File: src/rtl/uart_reg_bridge_pkg.sv
// Shared constants for the UART-to-register-map bridge: command codes,
// default acknowledge byte and the FSM state encoding.
package uart_reg_bridge_pkg;

    localparam logic [7:0] CMD_WRITE        = 8'h57;  // 'W'
    localparam logic [7:0] CMD_READ         = 8'h52;  // 'R'
    localparam logic [7:0] ACK_BYTE_DEFAULT = 8'h4B;  // 'K'

    localparam int STATE_W = 4;

    localparam logic [3:0] ST_IDLE    = 4'd0;
    localparam logic [3:0] ST_CMD_AH  = 4'd1;
    localparam logic [3:0] ST_CMD_AL  = 4'd2;
    localparam logic [3:0] ST_CMD_DH  = 4'd3;
    localparam logic [3:0] ST_CMD_DL  = 4'd4;
    localparam logic [3:0] ST_WR      = 4'd5;
    localparam logic [3:0] ST_RD_SET  = 4'd6;
    localparam logic [3:0] ST_RD_WAIT = 4'd7;
    localparam logic [3:0] ST_RD_CAP  = 4'd8;
    localparam logic [3:0] ST_TX_HI   = 4'd9;
    localparam logic [3:0] ST_TX_LO   = 4'd10;
    localparam logic [3:0] ST_TX_ACK  = 4'd11;

    function automatic logic is_cmd_byte(input logic [7:0] b);
        return (b == CMD_WRITE) || (b == CMD_READ);
    endfunction

endpackage

File: src/rtl/uart_reg_bridge.sv
// Byte-framed UART command decoder: 'W' AH AL DH DL writes the register map
// and answers ACK_BYTE; 'R' AH AL reads it and answers with two data bytes.
module uart_reg_bridge
    import uart_reg_bridge_pkg::*;
#(
    parameter int         TIMEOUT_CYC = 50000,
    parameter logic [7:0] ACK_BYTE    = ACK_BYTE_DEFAULT
) (
    input  logic        i_clk,
    input  logic        i_rst_n,
    input  logic [7:0]  i_rx_data,
    input  logic        i_rx_valid,
    output logic [7:0]  o_tx_data,
    output logic        o_tx_valid,
    input  logic        i_tx_ready,
    output logic [15:0] o_addr,
    output logic [15:0] o_wdata,
    output logic        o_wen,
    input  logic [15:0] i_q,
    output logic        o_err
);

    localparam int CNT_W = (TIMEOUT_CYC > 1) ? $clog2(TIMEOUT_CYC) : 1;
    localparam logic [CNT_W-1:0] CNT_LAST = CNT_W'(TIMEOUT_CYC - 1);

    logic [STATE_W-1:0] state_q, state_d;
    logic               is_read_q, is_read_d;
    logic [15:0]        addr_q, addr_d;
    logic [15:0]        wdata_q, wdata_d;
    logic [15:0]        cap_q, cap_d;
    logic [7:0]         tx_data_q, tx_data_d;
    logic               tx_valid_q, tx_valid_d;
    logic               wen_q, wen_d;
    logic               err_q, err_d;
    logic [CNT_W-1:0]   cnt_q, cnt_d;

    logic in_frame;
    logic tx_done;

    assign in_frame = (state_q >= ST_CMD_AH) && (state_q <= ST_CMD_DL);
    assign tx_done  = tx_valid_q && i_tx_ready;

    always_comb begin
        state_d    = state_q;
        is_read_d  = is_read_q;
        addr_d     = addr_q;
        wdata_d    = wdata_q;
        cap_d      = cap_q;
        tx_data_d  = tx_data_q;
        tx_valid_d = tx_valid_q;
        wen_d      = 1'b0;
        err_d      = 1'b0;
        cnt_d      = '0;

        // Inter-byte watchdog; an arriving byte always wins over expiry.
        if (in_frame && !i_rx_valid) begin
            if (cnt_q == CNT_LAST) begin
                state_d = ST_IDLE;
                err_d   = 1'b1;
            end else begin
                cnt_d = cnt_q + 1'b1;
            end
        end

        case (state_q)
            ST_IDLE: begin
                if (i_rx_valid) begin
                    if (is_cmd_byte(i_rx_data)) begin
                        state_d   = ST_CMD_AH;
                        is_read_d = (i_rx_data == CMD_READ);
                    end else begin
                        err_d = 1'b1;
                    end
                end
            end
            ST_CMD_AH: begin
                if (i_rx_valid) begin
                    addr_d[15:8] = i_rx_data;
                    state_d      = ST_CMD_AL;
                end
            end
            ST_CMD_AL: begin
                if (i_rx_valid) begin
                    addr_d[7:0] = i_rx_data;
                    state_d     = is_read_q ? ST_RD_SET : ST_CMD_DH;
                end
            end
            ST_CMD_DH: begin
                if (i_rx_valid) begin
                    wdata_d[15:8] = i_rx_data;
                    state_d       = ST_CMD_DL;
                end
            end
            ST_CMD_DL: begin
                if (i_rx_valid) begin
                    wdata_d[7:0] = i_rx_data;
                    wen_d        = 1'b1;
                    state_d      = ST_WR;
                end
            end
            ST_WR: begin
                tx_data_d  = ACK_BYTE;
                tx_valid_d = 1'b1;
                state_d    = ST_TX_ACK;
            end
            ST_RD_SET:  state_d = ST_RD_WAIT;
            ST_RD_WAIT: state_d = ST_RD_CAP;
            ST_RD_CAP: begin
                // High byte is presented straight from i_q while cap_q loads.
                cap_d      = i_q;
                tx_data_d  = i_q[15:8];
                tx_valid_d = 1'b1;
                state_d    = ST_TX_HI;
            end
            ST_TX_HI: begin
                if (tx_done) begin
                    tx_data_d = cap_q[7:0];
                    state_d   = ST_TX_LO;
                end
            end
            ST_TX_LO, ST_TX_ACK: begin
                if (tx_done) begin
                    tx_valid_d = 1'b0;
                    state_d    = ST_IDLE;
                end
            end
            default: begin
                tx_valid_d = 1'b0;
                state_d    = ST_IDLE;
            end
        endcase
    end

    always_ff @(posedge i_clk or negedge i_rst_n) begin
        if (!i_rst_n) begin
            state_q    <= ST_IDLE;
            is_read_q  <= 1'b0;
            addr_q     <= '0;
            wdata_q    <= '0;
            cap_q      <= '0;
            tx_data_q  <= '0;
            tx_valid_q <= 1'b0;
            wen_q      <= 1'b0;
            err_q      <= 1'b0;
            cnt_q      <= '0;
        end else begin
            state_q    <= state_d;
            is_read_q  <= is_read_d;
            addr_q     <= addr_d;
            wdata_q    <= wdata_d;
            cap_q      <= cap_d;
            tx_data_q  <= tx_data_d;
            tx_valid_q <= tx_valid_d;
            wen_q      <= wen_d;
            err_q      <= err_d;
            cnt_q      <= cnt_d;
        end
    end

    assign o_addr     = addr_q;
    assign o_wdata    = wdata_q;
    assign o_wen      = wen_q;
    assign o_err      = err_q;
    assign o_tx_data  = tx_data_q;
    assign o_tx_valid = tx_valid_q;

endmodule
File: config.mk
export PLATFORM = ihp-sg13g2
export DESIGN_NAME = uart_reg_bridge
export DESIGN_NICKNAME = d
export VERILOG_FILES = /design/src/rtl/uart_reg_bridge_pkg.sv /design/src/rtl/uart_reg_bridge.sv
export SDC_FILE = /design/constraint.sdc
export NUM_CORES = 1
export LEC_CHECK = 0
export ABC_AREA = 1
export BUFFER_PORTS_ARGS = -buffer_cell sg13g2_buf_2
export CORE_ASPECT_RATIO = 1.4
export CORE_MARGIN = 22
export CORE_UTILIZATION = 49
export DETAILED_ROUTE_END_ITERATION = 8
export PLACE_DENSITY = 0.77
export SLEW_MARGIN = 40
export SYNTH_ARGS = -nofsm -noshare
export SYNTH_HDL_FRONTEND = slang
export SYNTH_SLANG_ARGS = --single-unit
File: constraint.sdc
create_clock -name i_clk -period 1.4 [get_ports i_clk]
set_input_delay 0.07 -clock i_clk [delete_from_list [all_inputs] [get_ports i_clk]]
set_output_delay 0.07 -clock i_clk [all_outputs]
set_load 0.02 [all_outputs]
======== Yosys cells after proc, flatten, opt, wreduce, memory -nomap -nowiden ========
Cells that the tools add are included.
word-level totals
  bits in registers ....................... 72
  output and inout bits ................... 43
cells by class
  $add $sub $neg .......................... 1
  $lt $le $gt $ge ......................... 2
  equal/unequal tests ..................... 16
  multiplexer cells ....................... 25
  bitwise operators ....................... 1
  reductions and logical operators ........ 17
operators with widths
  cell                   number
  $pmux 4 s11            1
  $mux 4                 10
  $mux 16                2
  $pmux 8 s3             1
  $add 16x1->16 const B  1
  $eq 16x16->1 const B   1
  $eq 4x3->1 const B     4
  $eq 4x4->1 const B     4
  $eq 8x7->1 const B     2
  $reduce_and 2->1       6
  $eq 4x2->1 const B     2
  $mux 1                 8
  $mux 8                 1
  $reduce_or 8->1        1
  $eq 4x1->1 const B     1
  $ge 4x1->1 const B     1
  $le 4x3->1 const B     1
  $logic_not 4->1        1
  $ne 2x2->1 const B     2
  $reduce_or 2->1        2
  $logic_and 1x1->1      3
  $mux 3                 1
  $pmux 1 s3             1
  $reduce_and 3->1       1
  4 further kinds        4

======== Longest topological paths before layout ========
Gate-level depths: netlist of the first run.
  word-level depth ........................ 7
  gate-level depth with buffers ........... 14
  mapped depth without buffers ............ 12

======== Worst setup path before layout of the first run ========
No wires, ideal clock.
  path type ............................... reg-to-reg
  start point ............................. register cnt_q[0]
  end point ............................... register cnt_q[15]
  library setup time ...................... 119 ps
  arrival time ............................ 1196 ps
  required time ........................... 1281 ps
  path slack .............................. 84 ps
  stages on the path, launching flop included .. 10
  buffers on the path ..................... 0
  path through ............................ dfrbpq_1 > nand2_2 > nor3_2 > nand4_1 > nor3_2 > nand4_1 > nor3_2 > nand2_2 > nand2b_2 > nor2b_2
between the ends
  cells in the longest elaborated chain, start to end .. 3
  elaborated cells on any way between the ends .. 4
  classes of those cells .................. 1 x add/sub; 1 x eq/ne; 2 x mux
ends and longest elaborated chain
  element                                               line                                          source
  start: declaration                                    uart_reg_bridge.sv:35                         logic [CNT_W-1:0] cnt_q, cnt_d;
  start signal: assignment                              uart_reg_bridge.sv:156                        cnt_q <= cnt_d;
  $add 16x1->16 / $eq 16x16->1 (equally long branches)  uart_reg_bridge.sv:61, uart_reg_bridge.sv:57
  $mux 16 *                                             uart_reg_bridge.sv:57                         if (cnt_q == CNT_LAST) begin
  $mux 16 *                                             uart_reg_bridge.sv:56                         if (in_frame && !i_rx_valid) begin
  net cnt_d[15]                                         uart_reg_bridge.sv:35
Mark *: on every way through the listed nets, which the timed path passes. The rest lies on a longest branch.
A chain may end at the register's enable or synchronous reset.

======== Worst setup path in the final report of the first run ========
  start point ............................. register state_q[2]
  end point ............................... register wdata_q[6] (netlist: o_wdata[6])
between the ends
  cells in the longest elaborated chain, start to end .. 2
ends and longest elaborated chain
  element                     line                    source
  start: declaration          uart_reg_bridge.sv:26   logic [STATE_W-1:0] state_q, state_d;
  start signal: assignment    uart_reg_bridge.sv:147  state_q <= state_d;
  $eq 4x3->1                  uart_reg_bridge.sv:65   case (state_q)
  $reduce_and 2->1 (no line)  --
  end signal: assignment      uart_reg_bridge.sv:150  wdata_q <= wdata_d;
  end: declaration            uart_reg_bridge.sv:29   logic [15:0] wdata_q, wdata_d;
No other way between the ends.

==> impl_metrics.yaml, run 1 <==
yosys:
  synth_seq_cells: 72
  mappedNetlistNets: 376
  syn_area_um2: 5820
  postSynthCellCount: 348
  synth-warning-count: 1
  synth_compound_area_share_pct: 10.7
  post_synth_mux_area_share_pct: 1.25
  synth_comb_area_leader: "simple AND/OR/NAND/NOR gates"
  synthesis.area_per_instance_um2: 16.7
  post-synth-top-area-cell: "sg13g2_dfrbpq_1"
  synth.top_cell.area_share_pct: 60.6
  synth_xor_area_share_pct: 0
  synthFlopType: "sg13g2_dfrbpq_1"
  synthTopCellsByArea: "sg13g2_dfrbpq_1 (61%), sg13g2_nand2_1 (8.1%), sg13g2_o21ai_1 (7.5%), sg13g2_nor2_1 (4.9%), sg13g2_inv_1 (3.8%)"
  post_synth_num_cell_types: 27
  synthSimpleGateAreaFrac_pct: 21.9
  synth.yosys.seq_area_share_pct: 60.6
detailed_routing:
  detail_route.drc_violations: 0
  routed_wl_mm: 13.3
  detailedRoute.firstIterationViolations: 168
  drt-vias-per-instance: 5.78
  firstDrtPassIters: 4
  drtAntennaViolNets: 0
  post_drt_wl_per_cell_um: 24.5
  num_vias: 3131
final_layout:
  antenna_diodes: 0
  layout-area-overhead-vs-synth_pct: 37.3
  post-route-cell-area_um2: 7990
  utilization_pct: 69.9
  layout.cells.non_filler: 542
  drive_gt1_share_pct: 26.9
  finalNetCount: 564
  most-common-layout-cells: "sg13g2_buf_2 (80), sg13g2_buf_1 (71), sg13g2_dfrbpq_1 (65), sg13g2_nand2_1 (55), sg13g2_o21ai_1 (48)"
  leading_cell_type_in_the_layout_fill_and_taps_excluded: "sg13g2_buf_2"
critical_path:
  cpPeakStageDelay_ns: 0.20
  critPathTopFamily: "simple AND/OR/NAND/NOR gates"
  setup_cp_type: "reg2reg"
  path_buf_inv: 5
  worst_setup_path_end_kind: "flop"
  timing.critical_path.arrival_ns: 1.59
  timing.critical_path.fanout_max: 5
  critPathLaunchType: "flop"
  crit_chain: "inv_2 -> nor2_2 -> nand2_2 -> a21oi_2 -> inv_1 -> nor3_2 -> nor2_2 -> inv_2 -> a21oi_2 -> buf_1 -> buf_1 -> nor2_1 -> a21oi_1"
  critPathSlowestCell: "sg13g2_dfrbpq_2"
  worst_ep_required_time_ns: 1.61
place:
  gpl.final_weighted_congestion: 0.538
  detailed_place.area_um2: 6730
  post-dp-hpwl_mm: 9.31
  post-place-cells: 458
  buffer_ports.inserted: 70
  placement.setup.worst_slack_ns: -0.0528
die:
  chipHeight_um: 173
  floorplan.die_area_um2: 23500
  core.rowCount: 33
  initial_utilization_pct: 50.9
  floorplan.die.width_um: 136
  boundaryPins: 71
  core-area_um2: 11400
  n_tap_cell: 0
grt:
  globalRouteOverflowTotal: 0
  first_global_vias: 3071
  grt_first_pass_wirelength_mm: 19.9
  grt.metal3_usage_pct: 11.0
  antenna_found_initial: 0
  grtUsagemetal4_pct: 0.213
  grt_busiest_layer: "Metal2"
  globalRoutemetal2Util_pct: 20.7
  gr-usage-all-layers_pct: 7.74
  grt_start_max_net_pins: 17
sta:
  final_min_period_over_clock_period_pct: 98.6
  hold_viol_final: 0
  worst_slew_pin_slew_ns: 0.259
  worst_hold_slack_ns: 0.0139
  finalSetupTns_ns: 0
  slew_violations: 0
  rsz0062_at_grt: "true"
  worst_slew_margin_rel_pct: 89.7
  finalWorstSetupSlack_ns: 0.0190
  finalSetupViolations: 0
  fanout_violations: 1
  fin_skew_ns: 0.00452
  layout_min_cycle_time_ns: 1.38
  fmax_ghz: 0.724
flow_run:
  max_cap_violations: 0
hold_path:
  holdCritPathClass: "in2reg"
power_and_ir_drop:
  total_power_mw: 4.90
  power_per_cell_area_nw_per_um2: 613
  peakVddDrop_uv: 13200
  total_leakage_power_nw: 281
clocking:
  tritoncts: "built"
  htree_num_levels: 4
  tritoncts.num_buffers: 17
  clock-sinks: 72
  maximum_count_of_clock_buffers_along_a_single_path: 2
  cts.root.buffer_cell: "sg13g2_buf_4"
  cts.reportedPaths.clkPinSlew_ns: 0.03
  worstSkewPairLatency_ns: 0.33
outcome:
  run_status: "finished, violations left"
  violations_in_the_final_reports: "fanout limit"
[what timing repair did]
action / in CTS / in global routing
endpoints found under the setup margin: 27 / 41
endpoints found under the hold margin: 28 / 2
resized for setup: 6 / 43
setup buffers: 25 / 16
pin swaps: 7 / 17
hold buffers: 22 / 1
[worst register-to-register path, stage by stage (launching register included)]
cell and delay, ns:
sg13g2_dfrbpq_2 0.20, sg13g2_inv_2 0.05, sg13g2_nor2_2 0.11, sg13g2_nand2_2 0.09
sg13g2_a21oi_2 0.08, sg13g2_inv_1 0.05, sg13g2_nor3_2 0.14, sg13g2_nor2_2 0.09
sg13g2_inv_2 0.04, sg13g2_a21oi_2 0.14, sg13g2_buf_1 0.12, sg13g2_buf_1 0.07
sg13g2_nor2_1 0.05, sg13g2_a21oi_1 0.03
[synthesized netlist by cell type, types with 3 or more instances]
cell and instances:
sg13g2_a21oi_1 9, sg13g2_a22oi_1 7, sg13g2_buf_1 3, sg13g2_buf_2 4, sg13g2_dfrbpq_1 72, sg13g2_inv_1 41
sg13g2_mux2_1 4, sg13g2_nand2_1 65, sg13g2_nand3_1 11, sg13g2_nor2_1 39, sg13g2_nor2b_1 3, sg13g2_nor3_1 21
sg13g2_nor3_2 4, sg13g2_o21ai_1 48
[sequential cells by signal (all words and copies together), names as in the netlist, 4 cells and up]
register and cells:
o_addr 16, state_q 4, cnt_q 16, o_tx_data 8
o_wdata 16, cap_q 8
[area by class of cell]
type | instances | area [µm²]
Sequential cell | 72 | 3540
Fill cell | 494 | 3440
Multi-Input combinational cell | 225 | 2060
Timing Repair Buffer | 178 | 1720
Clock buffer | 17 | 392
Inverter | 42 | 238
Clock inverter | 8 | 43.5
[path summary, 6_finish.rpt]
kind | start | end | slack (ns) | depth (start not counted)
min in group asynchronous | i_rst_n | o_wdata[4] | 0.30 | 2
worst min-delay path | i_rx_data[5] | o_wdata[5] | 0.01 | 3
max in group asynchronous | i_rst_n | o_addr[3] | 0.57 | 4
worst max-delay path | state_q[2] | o_wdata[6] | 0.02 | 13
worst min register to register | o_wdata[9] | o_wdata[9] | 0.29 | 2
worst max register to register | state_q[2] | o_wdata[6] | 0.02 | 13
[metal layers]
layer   wire (µm)  up-vias
Metal4        573        7
Metal5         37        -
Metal2       7700     1440
Metal1          -     1588
Metal3       4960       96
[power breakdown]
group	total, mW	internal [mW]	switching, mW
Sequential	3.03	2.98	0.0539
Combinational	0.444	0.189	0.255
Clock	1.42	0.878	0.547
Total	4.90	4.05	0.855
[logic make-up after synthesis]
family | Yosys count
muxes | 4
and+or+nand+nor | 155
buffers and inverters | 51
AOI/OAI and AO/OA | 66
DFF | 72
Power figures use the tool's default switching activity.
==> run 2, diff against run 1 <==
Settings changed: CORE_UTILIZATION 49 to 45, PLACE_DENSITY 0.77 to 0.72.
==> impl_metrics.yaml, run 2 (same netlist as run 1, synthesis figures left out) <==
final_layout:
  leading_cell_type_in_the_layout_fill_and_taps_excluded: "sg13g2_buf_2"
  drive_gt1_share_pct: 25.5
  final.fill_count: 645
  layout-area-overhead-vs-synth_pct: 32.5
  finalNetCount: 535
  antenna_diodes: 0
  most-common-layout-cells: "sg13g2_buf_2 (78), sg13g2_dfrbpq_1 (67), sg13g2_nand2_1 (59), sg13g2_o21ai_1 (48), sg13g2_inv_1 (46)"
clocking:
  tritoncts.num_buffers: 17
  maximum_count_of_clock_buffers_along_a_single_path: 2
  htree_num_levels: 4
  cts.root.buffer_cell: "sg13g2_buf_4"
  clock-sinks: 72
  worstSkewPairLatency_ns: 0.33
  cts.reportedPaths.clkPinSlew_ns: 0.03
  tritoncts: "built"
place:
  buffer_ports.inserted: 70
  gpl.final_weighted_congestion: 0.552
  placement.setup.worst_slack_ns: -0.0262
  post-dp-hpwl_mm: 9.44
detailed_routing:
  firstDrtPassIters: 4
  metal3WireLength_mm: 4.73
  detail_route.drc_violations: 0
  detailedRoute.firstIterationViolations: 141
  post_drt_wl_per_cell_um: 24.5
  num_vias: 2989
  wirelength_metal2_mm: 7.25
  drt-vias-per-instance: 5.83
  wl_metal4_um: 590
  drtAntennaViolNets: 0
  routed_wl_mm: 12.6
  top_layer_used: "Metal5"
sta:
  worst_slew_margin_rel_pct: 90.7
  worst_slew_pin_slew_ns: 0.233
  layout_min_cycle_time_ns: 1.38
  fanout_violations: 1
  slew_violations: 0
  worst_hold_slack_ns: 0.0358
  finalSetupViolations: 0
  final_min_period_over_clock_period_pct: 98.4
  hold_viol_final: 0
  fmax_ghz: 0.726
  rsz0062_at_grt: "true"
  finalWorstSetupSlack_ns: 0.0220
  fin_skew_ns: 0.00564
power_and_ir_drop:
  total_leakage_power_nw: 366
  power_per_cell_area_nw_per_um2: 635
  peakVddDrop_uv: 6860
  total_power_mw: 4.89
flow_run:
  max_cap_violations: 0
die:
  core.rowCount: 35
  n_tap_cell: 0
  core-area_um2: 12700
  boundaryPins: 71
  floorplan.die.width_um: 140
  initial_utilization_pct: 45.8
  floorplan.die_area_um2: 25000
  chipHeight_um: 179
critical_path:
  reg2reg_setup_slack_ns: 0.02
  timing.critical_path.fanout_max: 4
  setup_cp_type: "reg2reg"
  critPathLaunchType: "flop"
  timing.critical_path.arrival_ns: 1.58
  worst_setup_path_end_kind: "flop"
  worst_ep_required_time_ns: 1.60
grt:
  grt_start_max_net_pins: 17
  gr-usage-all-layers_pct: 6.94
  first_global_vias: 2854
  grt_first_pass_wirelength_mm: 18.8
  globalRouteOverflowTotal: 0
  antenna_found_initial: 0
outcome:
  violations_in_the_final_reports: "fanout limit"
  run_status: "finished, violations left"
hold_path:
  holdCritPathClass: "in2reg"
## run 2: cell types whose count changed in the layout (fill, tap and decap cells not counted), sizes merged
cell / before / now
buf: 173 / 142
dlygate4sd3: 22 / 24
## run 2: final cells by class
class                      instances  area [µm²]  area share, %
sequential                        72        3540           45.9
multi-input combinational        225        2020           26.3
timing repair buffer             149        1480           19.2
clock inverter                     8        43.5          0.565
clock buffer                      17         392           5.08
inverter                          42         236           3.06
## run 2: worst max-delay path, stage by stage (launching register included)
cell and delay, ns:
sg13g2_dfrbpq_2 0.19, sg13g2_nand2_2 0.07, sg13g2_nor3_2 0.13, sg13g2_buf_1 0.12, sg13g2_inv_2 0.04, sg13g2_nor3_2 0.19
sg13g2_nor2_2 0.10, sg13g2_buf_1 0.10, sg13g2_nand3_1 0.04, sg13g2_nand3_1 0.09, sg13g2_nor3_1 0.10, sg13g2_nand2_1 0.08
## run 2: repair_timing
item,4_1_cts,5_1_grt
setup endpoints to repair,13,39
hold buffers,24,0
endpoints found under the hold margin,27,0
gates resized for setup,2,27
setup buffers,2,11
pin swaps,2,9
## run 2: path summary, 6_finish.rpt
kind,from,cells after the start,to
worst max register to register,cnt_q[1],11,state_q[0]
worst max-delay path,cnt_q[1],11,state_q[0]
min in group asynchronous,i_rst_n,2,o_addr[10]
worst min-delay path,i_rx_valid,3,o_addr[4]
worst min register to register,cnt_q[0],1,cnt_q[0]
max in group asynchronous,i_rst_n,4,o_addr[0]
## run 2: where the power goes
part	switching [mW]	total, mW	internal (mW)
sequential	0.0527	3.03	2.98
combinational	0.253	0.441	0.187
clock	0.544	1.42	0.877
## run 2: metal layers
metal | global-route usage (%) | vias up
Metal1 | - | 1532
Metal2 | 19.2 | 1370
Metal3 | 9.26 | 85
Metal4 | 0.703 | 2
Metal5 | 0 | -
## run 2: through the flow
step                area (µm²)  setup TNS (ns)  utilization, %  std cells
floorplan                 5820               0               -        348
CTS                       7560               0            59.5        504
global placement          6710         -0.0227            52.8        453
detailed placement        6710          -0.107            52.8        453
global route              7710          -0.873            60.7        513
finish                    7710               0            60.7        513
==> run 3, diff against run 2 <==
Settings changed: CORE_UTILIZATION 45 to 35, PLACE_DENSITY 0.72 to default.
==> impl_metrics.yaml, run 3 (same netlist as run 1, synthesis figures left out) <==
clocking:
  tritoncts: "built"
  tritoncts.num_buffers: 17
  clock-sinks: 72
  cts.reportedPaths.clkPinSlew_ns: 0.03
  htree_num_levels: 4
  worstSkewPairLatency_ns: 0.29
  cts.root.buffer_cell: "sg13g2_buf_8"
  maximum_count_of_clock_buffers_along_a_single_path: 2
die:
  core.rowCount: 40
  core-area_um2: 16400
  boundaryPins: 71
  chipHeight_um: 197
  floorplan.die_area_um2: 30100
  initial_utilization_pct: 35.5
  floorplan.die.width_um: 153
  n_tap_cell: 0
final_layout:
  leading_cell_type_in_the_layout_fill_and_taps_excluded: "sg13g2_buf_2"
  utilization_pct: 49.4
  finalNetCount: 537
  antenna_diodes: 0
  drive_gt1_share_pct: 29.5
  final.fill_count: 935
  layout-area-overhead-vs-synth_pct: 39.3
  most-common-layout-cells: "sg13g2_buf_2 (80), sg13g2_dfrbpq_1 (68), sg13g2_nand2_1 (53), sg13g2_buf_1 (51), sg13g2_o21ai_1 (48)"
  post-route-cell-area_um2: 8110
hold_path:
  holdCritPathClass: "in2reg"
sta:
  worst_hold_slack_ns: 0.00568
  fmax_ghz: 0.747
  finalSetupViolations: 0
  final_min_period_over_clock_period_pct: 95.6
  finalWorstSetupSlack_ns: 0.0617
  slew_violations: 0
  fin_skew_ns: 0.00444
  hold_viol_final: 0
  worst_slew_margin_rel_pct: 90.4
  layout_min_cycle_time_ns: 1.34
  worst_slew_pin_slew_ns: 0.240
  rsz0062_at_grt: "true"
  fanout_violations: 1
place:
  buffer_ports.inserted: 70
  gpl.final_weighted_congestion: 0.571
  placement.setup.worst_slack_ns: -0.0470
  post-dp-hpwl_mm: 9.54
  detailed_place.area_um2: 6730
grt:
  grt_start_max_net_pins: 17
  gr-usage-all-layers_pct: 5.70
  antenna_found_initial: 0
  globalRouteOverflowTotal: 0
  first_global_vias: 2918
  grt_first_pass_wirelength_mm: 18.9
detailed_routing:
  detail_route.drc_violations: 0
  drt-vias-per-instance: 5.64
  firstDrtPassIters: 4
  drtAntennaViolNets: 0
  post_drt_wl_per_cell_um: 24.2
  detailedRoute.firstIterationViolations: 122
  num_vias: 2905
  routed_wl_mm: 12.5
power_and_ir_drop:
  peakVddDrop_uv: 6870
  power_per_cell_area_nw_per_um2: 727
  total_leakage_power_nw: 576
critical_path:
  setup_cp_type: "reg2reg"
  timing.critical_path.arrival_ns: 1.51
  timing.critical_path.fanout_max: 4
  worst_ep_required_time_ns: 1.57
  critPathLaunchType: "flop"
  worst_setup_path_end_kind: "flop"
outcome:
  run_status: "finished, violations left"
  violations_in_the_final_reports: "fanout limit"
flow_run:
  max_cap_violations: 0
run 3: changes by cell type in the layout (fill, tap and decap cells not counted), moves of 6 or more:
cell	change
sg13g2_dlygate4sd3_1	-9
sg13g2_buf_1	+8
sg13g2_nor2_1	-7
sg13g2_buf_8	-12
sg13g2_nor2_2	+7
sg13g2_nand2_2	+6
sg13g2_buf_16	+16
sg13g2_nand2_1	-6
run 3: per-stage QoR:
step / TNS, ns / power (mW) / cells
after floorplan: 0 / 3.24 / 348
after global placement: -0.124 / 3.45 / 455
after detailed placement: -0.639 / 3.46 / 455
after CTS: -0.0166 / 5.92 / 502
after global routing: -0.591 / 6.07 / 515
final: 0 / 5.89 / 515
run 3: cell type report:
cell class,count,area (µm²),share of cell area [%]
flip-flops and latches,72,3530,43.6
multi-input cells,225,2090,25.8
repair buffers,151,1450,17.9
clock buffers,17,749,9.24
inverters,42,241,2.98
clock inverters,8,43.5,0.537
run 3: per-layer routing:
metal   track usage (%)  wire, µm
Metal4            0.458       444
Metal3             8.36      4910
Metal5                0        37
Metal2             14.8      7080
run 3: worst max-delay path, cell delays in order (launching register included):
cell and delay (ns):
sg13g2_dfrbpq_1 0.19, sg13g2_inv_2 0.04, sg13g2_nor3_2 0.14, sg13g2_nand4_1 0.18
sg13g2_nor3_2 0.12, sg13g2_nand4_1 0.17, sg13g2_nor3_2 0.17, sg13g2_nand2_2 0.08
sg13g2_nand2b_2 0.04, sg13g2_nor2b_2 0.09
run 3: timing repair:
item	4_1_cts	5_1_grt
gates resized for setup	7	46
setup endpoints to repair	26	44
hold buffers	15	0
pin swaps	7	21
setup buffers	7	13
endpoints found under the hold margin	15	0
run 3: worst paths after layout:
path	start	endpoint	slack, ns	depth (start not counted)
worst max-delay path	cnt_q[2]	cnt_q[15]	0.06	9
worst min-delay path	i_rx_data[5]	is_read_q	0.006	4
worst max register to register	cnt_q[2]	cnt_q[15]	0.06	9
worst min register to register	o_addr[1]	o_addr[1]	0.29	2
max in group asynchronous	i_rst_n	cnt_q[9]	0.94	3
min in group asynchronous	i_rst_n	o_wdata[3]	0.06	1
run 3: power breakdown:
part | switching [mW] | internal (mW) | total (mW)
Sequential | 0.0546 | 2.98 | 3.04
Combinational | 0.253 | 0.186 | 0.439
Clock | 0.694 | 1.72 | 2.42
Total | 1.00 | 4.89 | 5.89
